$ cat src/rtl/mux_rr_arbiter_if.sv
// Bus between the round-robin arbiter and its requesters/LED mux.
// slave: the arbiter side; master: the requester/observer side.
interface mux_rr_arbiter_if;
  logic [3:0] req;
  logic [3:0] c;
  logic [3:0] grant;
  logic [1:0] select;
  logic       valid;
  logic       LED;
  logic       timeout;

  modport slave (
    input  req, c,
    output grant, select, valid, LED, timeout
  );

  modport master (
    output req, c,
    input  grant, select, valid, LED, timeout
  );
endinterface

$ cat src/rtl/mux_rr_arbiter.sv
// Round-robin arbiter owning the select of a 4:1 bit mux; forwards the
// granted requester's data bit to LED.
// Optional grant hold limit enabled by defining ARB_TIMEOUT_EN.
module mux_rr_arbiter #(
  parameter int unsigned HOLD_CYCLES = 8
) (
  input logic             clk,
  input logic             reset,
  mux_rr_arbiter_if.slave bus
);

  typedef enum logic {IDLE, GRANT} state_t;

  localparam logic [7:0] HOLD_LAST = 8'(HOLD_CYCLES - 1);

  state_t     state_q, state_n;
  logic [1:0] ptr_q, ptr_n;
  logic [7:0] cnt_q, cnt_n;
  logic [3:0] grant_q, grant_n;
  logic [1:0] select_q, select_n;
  logic       valid_q, valid_n;
  logic       timeout_q, timeout_n;

  logic       found;
  logic [1:0] pick;
  logic [1:0] idx;
  logic       drop;
  logic       at_limit;

`ifdef ARB_TIMEOUT_EN
  // Hold limit reached while the owner still requests.
  always_comb at_limit = (cnt_q == HOLD_LAST) && bus.req[select_q];
`else
  logic unused_hold;
  assign unused_hold = ^HOLD_LAST;
  always_comb at_limit = 1'b0;
`endif

  // Rotating priority search starting at ptr.
  always_comb begin
    found = 1'b0;
    pick  = ptr_q;
    idx   = '0;
    for (int unsigned k = 0; k < 4; k++) begin
      idx = ptr_q + 2'(k);
      if (!found && bus.req[idx]) begin
        found = 1'b1;
        pick  = idx;
      end
    end
  end

  // Next-state and registered-output logic.
  always_comb begin
    state_n   = state_q;
    ptr_n     = ptr_q;
    cnt_n     = cnt_q;
    grant_n   = grant_q;
    select_n  = select_q;
    valid_n   = valid_q;
    timeout_n = 1'b0;
    drop      = !bus.req[select_q];
    unique case (state_q)
      IDLE: begin
        if (found) begin
          grant_n  = 4'b0001 << pick;
          select_n = pick;
          valid_n  = 1'b1;
          cnt_n    = '0;
          state_n  = GRANT;
        end
      end
      GRANT: begin
        if (drop || at_limit) begin
          grant_n   = '0;
          valid_n   = 1'b0;
          ptr_n     = select_q + 2'd1;
          timeout_n = at_limit;
          state_n   = IDLE;
        end else begin
          cnt_n = (cnt_q == 8'hFF) ? cnt_q : cnt_q + 8'd1;
        end
      end
      default: state_n = IDLE;
    endcase
  end

  // State and output registers with asynchronous clear.
  always_ff @(posedge clk or posedge reset) begin
    if (reset) begin
      state_q   <= IDLE;
      ptr_q     <= '0;
      cnt_q     <= '0;
      grant_q   <= '0;
      select_q  <= '0;
      valid_q   <= 1'b0;
      timeout_q <= 1'b0;
    end else begin
      state_q   <= state_n;
      ptr_q     <= ptr_n;
      cnt_q     <= cnt_n;
      grant_q   <= grant_n;
      select_q  <= select_n;
      valid_q   <= valid_n;
      timeout_q <= timeout_n;
    end
  end

  assign bus.grant   = grant_q;
  assign bus.select  = select_q;
  assign bus.valid   = valid_q;
  assign bus.timeout = timeout_q;
  assign bus.LED     = bus.c[select_q] & valid_q;

endmodule
$ cat src/flat_wrapper.sv
// flat-port wrapper written by rule: the top's interface ports become plain ports
module mux_rr_arbiter_flat 
#(
  parameter int unsigned HOLD_CYCLES = 8
)
  (clk, reset, bus_req, bus_c, bus_grant, bus_select, bus_valid, bus_LED, bus_timeout);
  mux_rr_arbiter_if bus_i ();
  input logic clk;
  input logic reset;
  input wire logic [$bits(bus_i.req)-1:0] bus_req;
  input wire logic [$bits(bus_i.c)-1:0] bus_c;
  output wire logic [$bits(bus_i.grant)-1:0] bus_grant;
  output wire logic [$bits(bus_i.select)-1:0] bus_select;
  output wire logic [$bits(bus_i.valid)-1:0] bus_valid;
  output wire logic [$bits(bus_i.LED)-1:0] bus_LED;
  output wire logic [$bits(bus_i.timeout)-1:0] bus_timeout;
  assign bus_i.req = bus_req;
  assign bus_i.c = bus_c;
  assign bus_grant = bus_i.grant;
  assign bus_select = bus_i.select;
  assign bus_valid = bus_i.valid;
  assign bus_LED = bus_i.LED;
  assign bus_timeout = bus_i.timeout;
  mux_rr_arbiter #(.HOLD_CYCLES(HOLD_CYCLES)) u_core (.clk(clk), .reset(reset), .bus(bus_i));
endmodule
$ cat config.mk
export PLATFORM = asap7
export DESIGN_NAME = mux_rr_arbiter_flat
export DESIGN_NICKNAME = d
export VERILOG_FILES = /design/src/rtl/mux_rr_arbiter_if.sv /design/src/rtl/mux_rr_arbiter.sv /design/src/flat_wrapper.sv
export SDC_FILE = /design/constraint.sdc
export NUM_CORES = 1
export LEC_CHECK = 0
export ABC_AREA = 1
export BUFFER_PORTS_ARGS = -buffer_cell BUFx4_ASAP7_75t_R
export CAP_MARGIN = 10
export CORE_MARGIN = 2
export CORE_UTILIZATION = 35
export CORNER = TC
export DETAILED_ROUTE_END_ITERATION = 16
export GPL_TIMING_DRIVEN = 0
export PLACE_DENSITY = 0.59
export SLEW_MARGIN = 20
export SYNTH_ARGS = -nofsm -noshare
export SYNTH_HDL_FRONTEND = slang
export SYNTH_SLANG_ARGS = --single-unit
$ cat constraint.sdc
# times in ps, capacitances in fF
create_clock -name clk -period 455 [get_ports clk]
set_clock_uncertainty 10 [all_clocks]
set_input_delay 91 -clock clk [delete_from_list [all_inputs] [get_ports clk]]
set_output_delay 91 -clock clk [all_outputs]
set_load 0.5 [all_outputs]
======== After elaboration in Yosys (flattened, before gate mapping) ========
Index checks and enable logic that the tools add are counted.
cells by class
  add/sub/neg operators ................... 4
  $lt $le $gt $ge ......................... 5
  equal/unequal tests ..................... 2
  shifts and indexed selects .............. 1
  mux-type cells .......................... 28
  bitwise gates (word level) .............. 3
  reductions and logical operators ........ 9
operator list
  operator             count
  $lt 2x3->1 const B   5
  $mux 1               14
  $bmux 1 s2           6
  $mux 4               2
  $pmux 4 s2           1
  $mux 2               3
  $reduce_and 2->1     3
  $add 2x1->2 const B  2
  $add 2x2->2 const B  2
  $pmux 1 s2           2
  $shl 1x2->4 const A  1
  $logic_and 1x1->1    3
  $logic_not 1->1      3
  $ne 2x1->1 const B   1
  $ne 2x2->1 const B   1
  $not 1->1            2
  $and 1x1->1          1
storage, ports and cells
  flip-flop bits (word level) ............. 10
  output and inout bits ................... 9
  word-level logic and storage cells ...... 57

======== Longest topological paths before layout ========
Gate-level depths: netlist of run 1.
  depth in word-level cells ............... 15
  gate-level depth with buffers ........... 11

======== Least setup slack after synthesis of run 1 ========
Ideal clock, no wire load.
  path type ............................... register to register
  start point ............................. reg u_core.ptr_q[0]
  end point ............................... reg u_core.grant_q[1], in the netlist u_core.bus.grant[1]
  arrival ................................. 293.4 ps
  required time ........................... 419.8 ps
  path slack .............................. 126.4 ps
  cell stages (with the launch flop) ...... 11
  cell sequence ........................... DFFASRHQNx1 -> INVx2 -> AND2x2 -> OAI21x1 -> NAND2x2 -> NOR2x2 -> NAND2x2 -> OAI21x1 -> NAND2x2 -> NAND3x1 -> OAI21x1
between the ends
  cells in the longest elaborated chain, start to end .. 15
  elaborated cells on any way between the ends .. 29
  those cells by class .................... add/sub (3); eq/ne (1); shift (1); mux (17); reduce/logical (7)
ends and longest elaborated chain
  item                                                  RTL line               RTL
  from (decl)                                           mux_rr_arbiter.sv:17   logic [1:0] ptr_q, ptr_n;
  from (signal assigned)                                mux_rr_arbiter.sv:100  ptr_q <= ptr_n;
  branches (longest 15 deep; another with $add 2x1->2)  n/a
  to (signal assigned)                                  mux_rr_arbiter.sv:102  grant_q <= grant_n;
  to (decl)                                             mux_rr_arbiter.sv:19   logic [3:0] grant_q, grant_n;
Parallel ways; which one is timed is not known. The select of a mux whose other input is x is not followed.
A chain may end at the register's enable or synchronous reset.

======== Final worst setup path of run 1 ========
  start point ............................. reg u_core.ptr_q[0]
  end point ............................... reg u_core.select_q[0], in the netlist u_core.bus.select[0]
between the ends
  cells in the longest elaborated chain, start to end .. 13
  elaborated cells on any way between the ends .. 25
  those cells by class .................... add/sub (3); mux (15); reduce/logical (7)
ends and longest elaborated chain
  item                                                  RTL line               RTL
  branches (longest 13 deep; another with $add 2x1->2)  n/a
  to (signal assigned)                                  mux_rr_arbiter.sv:103  select_q <= select_n;
  to (decl)                                             mux_rr_arbiter.sv:20   logic [1:0] select_q, select_n;
Parallel ways; which one is timed is not known. The select of a mux whose other input is x is not followed.

==> impl_metrics.env, run 1 <==
export IMPL_cts_setup_buffers=0
export IMPL_drc=0
export IMPL_cts_made_buffers=3
export IMPL_r2r_start="u_core.ptr_q[0]$_DFFE_PP0P_"
export IMPL_path_buf_inv=1
export IMPL_yosysSeqAreaShare_pct=25.0
export IMPL_worstSetupStartpointType="flop"
export IMPL_start_util_pct=37.7
export IMPL_cts_tree="done"
export IMPL_yosys_register_bits=10
export IMPL_cp_startpoint="u_core.ptr_q[0]$_DFFE_PP0P_"
export IMPL_path_max_fanout=9
export IMPL_vias=1028
export IMPL_reg2reg_depth=11
export IMPL_design_area_um2=19.0
export IMPL_worstPathCellList="INVx2, AND2x2, OAI21x1, NAND2x2, NOR2x2, NAND2x2, NOR2x2, NAND2x2, NAND2x1, NAND2x1, OA21x2"
export IMPL_avgSynthCellArea_um2=0.119
export IMPL_whs_endpoint="u_core.bus.grant[1]$_DFFE_PP0P_"
export IMPL_cap_viol_max_count=0
export IMPL_core_area_um2=40.2
export IMPL_required_ps=470
export IMPL_cp_arrival_ps=366
export IMPL_grt_pass1_wl_um=471
export IMPL_cts_buffer_depth=2
export IMPL_cts_sinks=10
export IMPL_hp_class="flop to flop"
export IMPL_antennaDiodeCount=0
export IMPL_grt_start_max_net_pins=11
export IMPL_max_freq_mhz=2850
export IMPL_whs_path_depth=3
export IMPL_final_period_utilization_pct=77.2
export IMPL_gp_congestion=0.487
export IMPL_grt_setup_unrepaired="false"
export IMPL_syn_inst=128
export IMPL_drive_gt1_share_pct=38.0
export IMPL_outcome="finished, final reports clean"
export IMPL_m4_wirelength_um=16
export IMPL_slowest_stage="DFFASRHQNx1"
export IMPL_fillCellCount=217
export IMPL_syn_area_um2=15.2
export IMPL_register_area_um2=3.79
export IMPL_slowest_delay_ps=77
export IMPL_ys_warn_count=1
export IMPL_cts_max_level=1
export IMPL_drtIter0Drc=23
export IMPL_critical_path_top_delay_family="simple AND/OR/NAND/NOR gates"
export IMPL_crit_type="flop to flop"
export IMPL_rows=23
export IMPL_clk_pin_slew_worst_paths_ps=22
export IMPL_final_setup_tns_ps=0
export IMPL_drt_wl_total_um=269
export IMPL_layout_nets=169
export IMPL_die_width_um=10.6
export IMPL_io_pins=19
export IMPL_numPlacedInstances=200
export IMPL_finalSetupViolCount=0
export IMPL_synth_comb_area_leader="simple AND/OR/NAND/NOR gates"
export IMPL_ant_nets=0
export IMPL_avgRoutedWirePerCell_um=1.32
export IMPL_stdcell_count=204
export IMPL_syn_to_final_growth_pct=25.5
export IMPL_grt_overflow=0
export IMPL_via_per_inst=5.04
export IMPL_min_from="u_core.bus.grant[1]$_DFFE_PP0P_"
export IMPL_numPortBuffers=17
export IMPL_tightest_slew_ps=87.0
export IMPL_endpoint_kind="flop"
export IMPL_period_minus_slack_ps=351
export IMPL_final_util_pct=47.3
export IMPL_synth_compound_area_share_pct=24.5
export IMPL_hold_viol=0
export IMPL_synth_adder_area_share_pct=0
export IMPL_grt_pass1_vias=1075
export IMPL_dpl_instance_area_um2=18.6
export IMPL_crit_top_cell="NAND2x2"
export IMPL_yosys_area_share_simple_pct=36.5
export IMPL_dp_hpwl_um=236
export IMPL_grt_usage_pct=3.27
export IMPL_r2r_end="u_core.bus.select[0]$_DFFE_PP0P_"
export IMPL_dieArea_um2=112
export IMPL_wl_m2_um=100
export IMPL_synth_xor_area_share_pct=4.23
export IMPL_m3_length_um=136
export IMPL_clk_latency_ps=40
export IMPL_multi_input_area_um2=9.90
export IMPL_ff2ff_setup_slack_ps=104
export IMPL_cts_resized=0
export IMPL_slew_headroom_pct=72.8
export IMPL_slew_violations=0
export IMPL_first_pass_iters=2
export IMPL_cts_root_buf="BUFx2"
export IMPL_path_depth=11
export IMPL_ctsHoldBuffers=0
export IMPL_synth_distinct_cells=24
export IMPL_die_y_um=10.6
[how the worst max path moves through the flow]
stage	end	slack (ps)
CTS	u_core.bus.select[0]$_DFFE_PP0P_	105
global route	u_core.bus.select[0]$_DFFE_PP0P_	88
global placement	u_core.bus.select[0]$_DFFE_PP0P_	105
finish	u_core.bus.select[0]$_DFFE_PP0P_	104
detailed placement	u_core.bus.grant[0]$_DFFE_PP0P_	104
floorplan	u_core.bus.grant[1]$_DFFE_PP0P_	126
[kinds of logic (layout without fill, tap and decap cells)]
group | after synthesis | after routing
xor+xnor | 4 | 4
compound gates | 34 | 34
flops | 10 | 10
simple gates | 53 | 53
other cells | 2 | 11
buf+inv | 25 | 46
[metrics by stage]
stage | hold slack, ps | setup slack [ps]
floorplan | 59.9 | 126
global placement | 61.5 | 105
detailed placement | 62.1 | 104
CTS | 62.0 | 105
global route | 64.1 | 87.6
finish | 60.9 | 104
[flip-flops by register name, indices dropped and copies added (netlist names)]
register	cells
u_core.bus.grant	4
u_core.bus.select	2
u_core.bus.valid	1
u_core.ptr_q	2
u_core.state_q	1
[cell usage in the layout, fill, tap and decap left out, types with 2 or more instances in the layout]
cell type / count
INVx1: 18
NAND2x1: 17
BUFx4: 17
OAI21x1: 16
NOR2x1: 12
OA21x2: 11
DFFASRHQNx1: 10
TIEHIx1: 10
AND2x2: 9
BUFx2: 5
NAND2x2: 5
AOI21x1: 4
OR3x1: 3
XOR2x2: 3
NAND3x1: 3
AO21x1: 3
BUFx3: 2
NOR2x2: 2
[cell usage after synthesis]
cell,n,area share [%]
AND2x2,9,5.2
AO21x1,3,1.7
BUFx3,2,1.2
BUFx2,2,0.96
NAND3x1,3,3.2
NAND2x2,5,4.8
OR3x1,3,1.7
NAND3x2,1,1.9
BUFx6f,1,0.96
INVx1,18,5.2
OAI21x1,16,12
XNOR2x2,1,1.1
TIELOx1,1,0.29
NOR3x1,1,1.1
NAND2x1,17,9.8
INVx2,1,0.38
TIEHIx1,1,0.29
NOR2x1,12,6.9
AOI21x1,4,3.1
OA21x2,11,7.4
NOR2x2,2,1.9
XOR2x2,3,3.2
DFFASRHQNx1,10,25
INVx4,1,0.58
[area by class of cell]
type,count,area share (%)
Sequential cell,10,19.9
Inverter,20,4.90
Multi-Input combinational cell,91,52.0
Tap cell,46,7.04
Timing Repair Buffer,17,9.11
Buffer,5,2.45
Tie cell,11,2.53
Clock buffer,4,2.07
[tightest hold or removal path, delay by kind of cell (launching register included)]
kind / cells / cell delay (ps)
AO/OA/AOI/OAI: 1 / 8
buffers and inverters: 1 / 11
AND/OR/NAND/NOR: 1 / 14
flip-flops: 1 / 54
[routing by layer]
| metal | track usage (%) | vias up | part of all wire, % |
|---|---|---|---|
| M5 | 1.11 | 0 | 5.6 |
| M4 | 1.87 | 15 | 5.9 |
| M6 | 0 | 0 | 0 |
| M1 | - | 446 | - |
| M3 | 6.83 | 24 | 51 |
| M7 | 0 | - | 0 |
| M2 | 6.07 | 543 | 37 |
Power of run 1 is not shown: default switching activity piles up to over one toggle a cycle in this logic, so the estimate is an artifact.
==> run 2: changes to the inputs <==
clock period = 360 ps   (was 455 ps; I/O delays follow)
==> run 2 against run 1 <==
- die area did not move
- largest cell class unchanged
- worst hold slack worse by 17 ps
- cell count rose by 2.9%
- sequential cell count is the same
- maximum frequency increased by 2.5%
- via count is 3.1% higher
- non-clock buffer count increased by 6
- design area increased by 3.1%
- first-iteration DRC count is 13% lower
- count of clock-buffer cells in the layout did not move
- sequential share of layout area is 0.61 points lower
==> impl_metrics.env, run 2 (synthesis gave the netlist of run 1 again) <==
export IMPL_clk_latency_ps=40
export IMPL_cts_sinks=10
export IMPL_path_max_fanout=10
export IMPL_crit_type="flop to flop"
export IMPL_hp_class="input pin to asynchronous set/reset pin"
export IMPL_grt_pass1_wl_um=471
export IMPL_r2r_start="u_core.ptr_q[0]$_DFFE_PP0P_"
export IMPL_cp_startpoint="u_core.ptr_q[0]$_DFFE_PP0P_"
export IMPL_die_y_um=10.6
export IMPL_largest_reg_flops=4
export IMPL_endpoint_kind="flop"
export IMPL_fillCellCount=214
export IMPL_worstSetupStartpointType="flop"
export IMPL_hold_viol=0
export IMPL_drc=0
export IMPL_finalSetupViolCount=0
export IMPL_required_ps=375
export IMPL_die_width_um=10.6
export IMPL_rows=23
export IMPL_wl_m2_um=103
export IMPL_grt_usage_pct=3.27
export IMPL_period_minus_slack_ps=342
export IMPL_ctsHoldBuffers=0
export IMPL_dieArea_um2=112
export IMPL_m3_length_um=139
export IMPL_cts_max_level=1
export IMPL_layout_nets=175
export IMPL_via_per_inst=5.05
export IMPL_final_setup_tns_ps=0
export IMPL_gp_congestion=0.487
export IMPL_tightest_slew_ps=86.9
export IMPL_drive_gt1_share_pct=40.2
export IMPL_cp_arrival_ps=357
export IMPL_syn_to_final_growth_pct=29.4
export IMPL_grt_setup_unrepaired="false"
export IMPL_grt_overflow=0
export IMPL_io_pins=19
export IMPL_start_util_pct=37.7
export IMPL_cts_root_buf="BUFx2"
export IMPL_drt_wl_total_um=274
export IMPL_m4_wirelength_um=16
export IMPL_vias=1060
export IMPL_dp_hpwl_um=236
export IMPL_slew_violations=0
export IMPL_drtIter0Drc=20
export IMPL_clk_pin_slew_worst_paths_ps=22
export IMPL_ant_nets=0
export IMPL_final_period_utilization_pct=95.1
export IMPL_antennaDiodeCount=0
export IMPL_grt_start_max_net_pins=11
export IMPL_first_pass_iters=2
export IMPL_avgRoutedWirePerCell_um=1.30
export IMPL_cts_made_buffers=3
export IMPL_max_freq_mhz=2920
export IMPL_slew_headroom_pct=72.8
export IMPL_numPortBuffers=17
export IMPL_layout_common_cells="INVx1 (18), NAND2x1 (17), BUFx4 (17)"
export IMPL_outcome="finished, final reports clean"
export IMPL_core_area_um2=40.2
export IMPL_cts_buffer_depth=2
export IMPL_cts_tree="done"
export IMPL_cap_viol_max_count=0
export IMPL_layout_commonest_cell="INVx1"
export IMPL_grt_pass1_vias=1075
-- run 2: metrics by stage --
step	instance area (um^2)	instances	hold WS, ps	setup WS [ps]	util [%]
global route	19.6	210	45.1	2.40	48.8
detailed placement	18.6	200	62.1	10.9	46.3
finish	19.6	210	44.1	17.7	48.8
floorplan	15.6	137	59.9	31.4	-
CTS	19.0	204	44.7	9.57	47.3
global placement	18.6	200	61.5	9.94	46.3
-- run 2: timing repair --
action	CTS	global route
endpoints found under the setup margin	0	3
gates resized for setup	0	3
setup buffers	0	6
-- run 2: layer usage --
metal  vias to the layer above  global-route usage (%)  share of wire [%]
M1                         458                       -                  -
M2                         561                    6.07                 38
M3                          26                    6.83                 51
M4                          15                    1.87                5.8
M5                           0                    1.11                5.5
M6                           0                       0                  0
M7                           -                       0                  0
-- run 2: cell type report --
class                      count  area, um^2  area share (%)
buffer                         5       0.525            2.67
clock buffer                   4       0.394            2.00
inverter                      20       0.948            4.83
multi-input combinational     91        9.90            50.4
sequential                    10        3.79            19.3
tap                           46        1.34            6.83
tie                           11       0.481            2.45
timing repair buffer          23        2.26            11.5
-- run 2: worst paths after layout --
kind	to	slack [ps]	cells past startpoint
max reg2reg	u_core.bus.select[0]$_DFFE_PP0P_	18	10
max	u_core.bus.select[0]$_DFFE_PP0P_	18	10
min in group clk	u_core.bus.grant[1]$_DFFE_PP0P_	61	3
min	u_core.bus.grant[0]$_DFFE_PP0P_	44	2
max in group asynchronous	u_core.ptr_q[1]$_DFFE_PP0P_	273	2
min reg2reg	u_core.bus.grant[1]$_DFFE_PP0P_	61	3
-- run 2: worst max-delay path: stages, from the launching register on --
cell,delay [ps]
DFFASRHQNx1,82
BUFx6f,34
AND2x2,26
OAI21x1,18
NAND2x2,20
NOR2x2,24
NAND2x2,18
OAI21x1,26
INVx1,25
NAND2x1,18
OA21x2,24
Power of run 2 is left out for the same reason.
==> run 3: changes to the inputs <==
PLACE_DENSITY = 0.53   (was 0.59)
==> run 3 against run 2 <==
- maximum frequency down 0.81%
- cell count rose by 3.3%
- critical path type unchanged
- sequential cell count unchanged
==> impl_metrics.env, run 3 (synthesis gave the netlist of run 1 again) <==
export IMPL_cts_made_buffers=3
export IMPL_slew_violations=0
export IMPL_gp_congestion=0.507
export IMPL_drc=0
export IMPL_drt_wl_total_um=291
export IMPL_antennaDiodeCount=0
export IMPL_grt_overflow=0
export IMPL_slowest_delay_ps=81
export IMPL_first_pass_iters=2
export IMPL_grt_start_max_net_pins=11
export IMPL_drive_gt1_share_pct=43.3
export IMPL_outcome="finished, final reports clean"
export IMPL_core_area_um2=40.2
export IMPL_avgRoutedWirePerCell_um=1.34
export IMPL_layout_nets=182
export IMPL_cap_viol_max_count=0
export IMPL_grt_usage_pct=3.33
export IMPL_r2r_end="u_core.bus.grant[1]$_DFFE_PP0P_"
export IMPL_r2r_start="u_core.ptr_q[0]$_DFFE_PP0P_"
export IMPL_hold_viol=0
export IMPL_period_minus_slack_ps=345
export IMPL_crit_type="flop to flop"
export IMPL_worstPathCellList="BUFx6f, AND2x2, OAI21x1, NAND2x2, NOR2x2, NAND2x2, OAI21x1, NAND2x2, NAND3x1, OAI21x1"
export IMPL_cts_root_buf="BUFx2"
export IMPL_clk_pin_slew_worst_paths_ps=22
export IMPL_syn_to_final_growth_pct=33.5
export IMPL_max_freq_mhz=2900
export IMPL_dp_hpwl_um=252
export IMPL_drtIter0Drc=7
export IMPL_die_width_um=10.6
export IMPL_cts_buffer_depth=2
export IMPL_via_per_inst=5.08
export IMPL_grt_pass1_vias=993
export IMPL_hp_class="input pin to asynchronous set/reset pin"
export IMPL_worstSetupStartpointType="flop"
export IMPL_slew_headroom_pct=72.4
export IMPL_largest_reg_flops=4
export IMPL_finalSetupViolCount=0
export IMPL_critical_path_top_delay_family="simple AND/OR/NAND/NOR gates"
export IMPL_required_ps=372
export IMPL_clk_latency_ps=40
export IMPL_rows=23
export IMPL_ant_nets=0
export IMPL_dieArea_um2=112
export IMPL_final_period_utilization_pct=95.9
export IMPL_cts_max_level=1
export IMPL_start_util_pct=37.7
export IMPL_cp_arrival_ps=357
export IMPL_final_setup_tns_ps=0
export IMPL_cts_tree="done"
export IMPL_slowest_stage="DFFASRHQNx1"
export IMPL_cts_sinks=10
export IMPL_endpoint_kind="flop"
export IMPL_reg2reg_depth=10
export IMPL_die_y_um=10.6
export IMPL_grt_setup_unrepaired="false"
export IMPL_vias=1103
export IMPL_tightest_slew_ps=88.2
export IMPL_numPortBuffers=17
export IMPL_layout_common_cells="INVx1 (17), NAND2x1 (17), BUFx4 (17)"
export IMPL_fillCellCount=244
export IMPL_ff2ff_setup_slack_ps=15
export IMPL_grt_pass1_wl_um=470
export IMPL_io_pins=19
export IMPL_path_max_fanout=10
export IMPL_path_buf_inv=1
-- run 3: cell count changes in the layout (fill, tap and decap cells not counted) --
cell,previous run,this run
BUFx3,7,14
INVx2,0,1
INVx1,18,17
-- run 3: timing repair --
item / CTS / global route
resized for setup: 0 / 4
setup buffers: 0 / 13
setup endpoints to repair: 0 / 5
hold buffers: 0 / 0
-- run 3: through the flow --
stage	hold slack, ps	utilization (%)	worst slack, ps	cells	cell area (um^2)
floorplan	59.9	-	31.4	137	15.6
global placement	60.7	46.3	6.61	200	18.6
detailed placement	61.5	46.3	4.62	200	18.6
CTS	44.7	47.3	5.59	204	19.0
global route	44.9	50.4	0.0266	217	20.3
finish	44.3	50.4	14.9	217	20.3
-- run 3: worst reg2reg max path: stages, from the launching register on --
cell and delay, ps:
DFFASRHQNx1 81, BUFx6f 33, AND2x2 26, OAI21x1 14
NAND2x2 24, NOR2x2 25, NAND2x2 25, OAI21x1 24
NAND2x2 29, NAND3x1 20, OAI21x1 16
-- run 3: area by class of cell --
type	count	area [um^2]	share of cell area [%]
repair buffers	30	2.87	14.2
inverters	20	0.962	4.75
well taps	46	1.34	6.62
clock buffers	4	0.394	1.94
tie cells	11	0.481	2.37
plain buffers	5	0.525	2.59
flip-flops and latches	10	3.79	18.7
multi-input cells	91	9.90	48.8
-- run 3: worst max-delay path by stage --
| stage | from | to | slack [ps] | cells after the start |
|---|---|---|---|---|
| 3_3_place_gp | u_core.ptr_q[0]$_DFFE_PP0P_ | u_core.bus.grant[0]$_DFFE_PP0P_ | 7 | 10 |
| 4_1_cts | u_core.ptr_q[0]$_DFFE_PP0P_ | u_core.bus.select[0]$_DFFE_PP0P_ | 6 | 11 |
| 6_report | u_core.ptr_q[0]$_DFFE_PP0P_ | u_core.bus.grant[1]$_DFFE_PP0P_ | 15 | 10 |
| 2_1_floorplan | u_core.ptr_q[0]$_DFFE_PP0P_ | u_core.bus.grant[1]$_DFFE_PP0P_ | 31 | 10 |
| 5_1_grt | u_core.ptr_q[0]$_DFFE_PP0P_ | u_core.bus.grant[1]$_DFFE_PP0P_ | 0.03 | 10 |
| 3_5_place_dp | u_core.ptr_q[0]$_DFFE_PP0P_ | u_core.bus.grant[0]$_DFFE_PP0P_ | 5 | 10 |
-- run 3: per-layer routing --
layer  track usage [%]  up-vias  wire (um)
M1                   -      472          -
M2                7.36      587        123
M3                5.61       35        128
M4                2.05        9         27
M5                1.37        0         11
M6                   0        0          0
M7                   0        -          0
Power of run 3 is left out for the same reason.
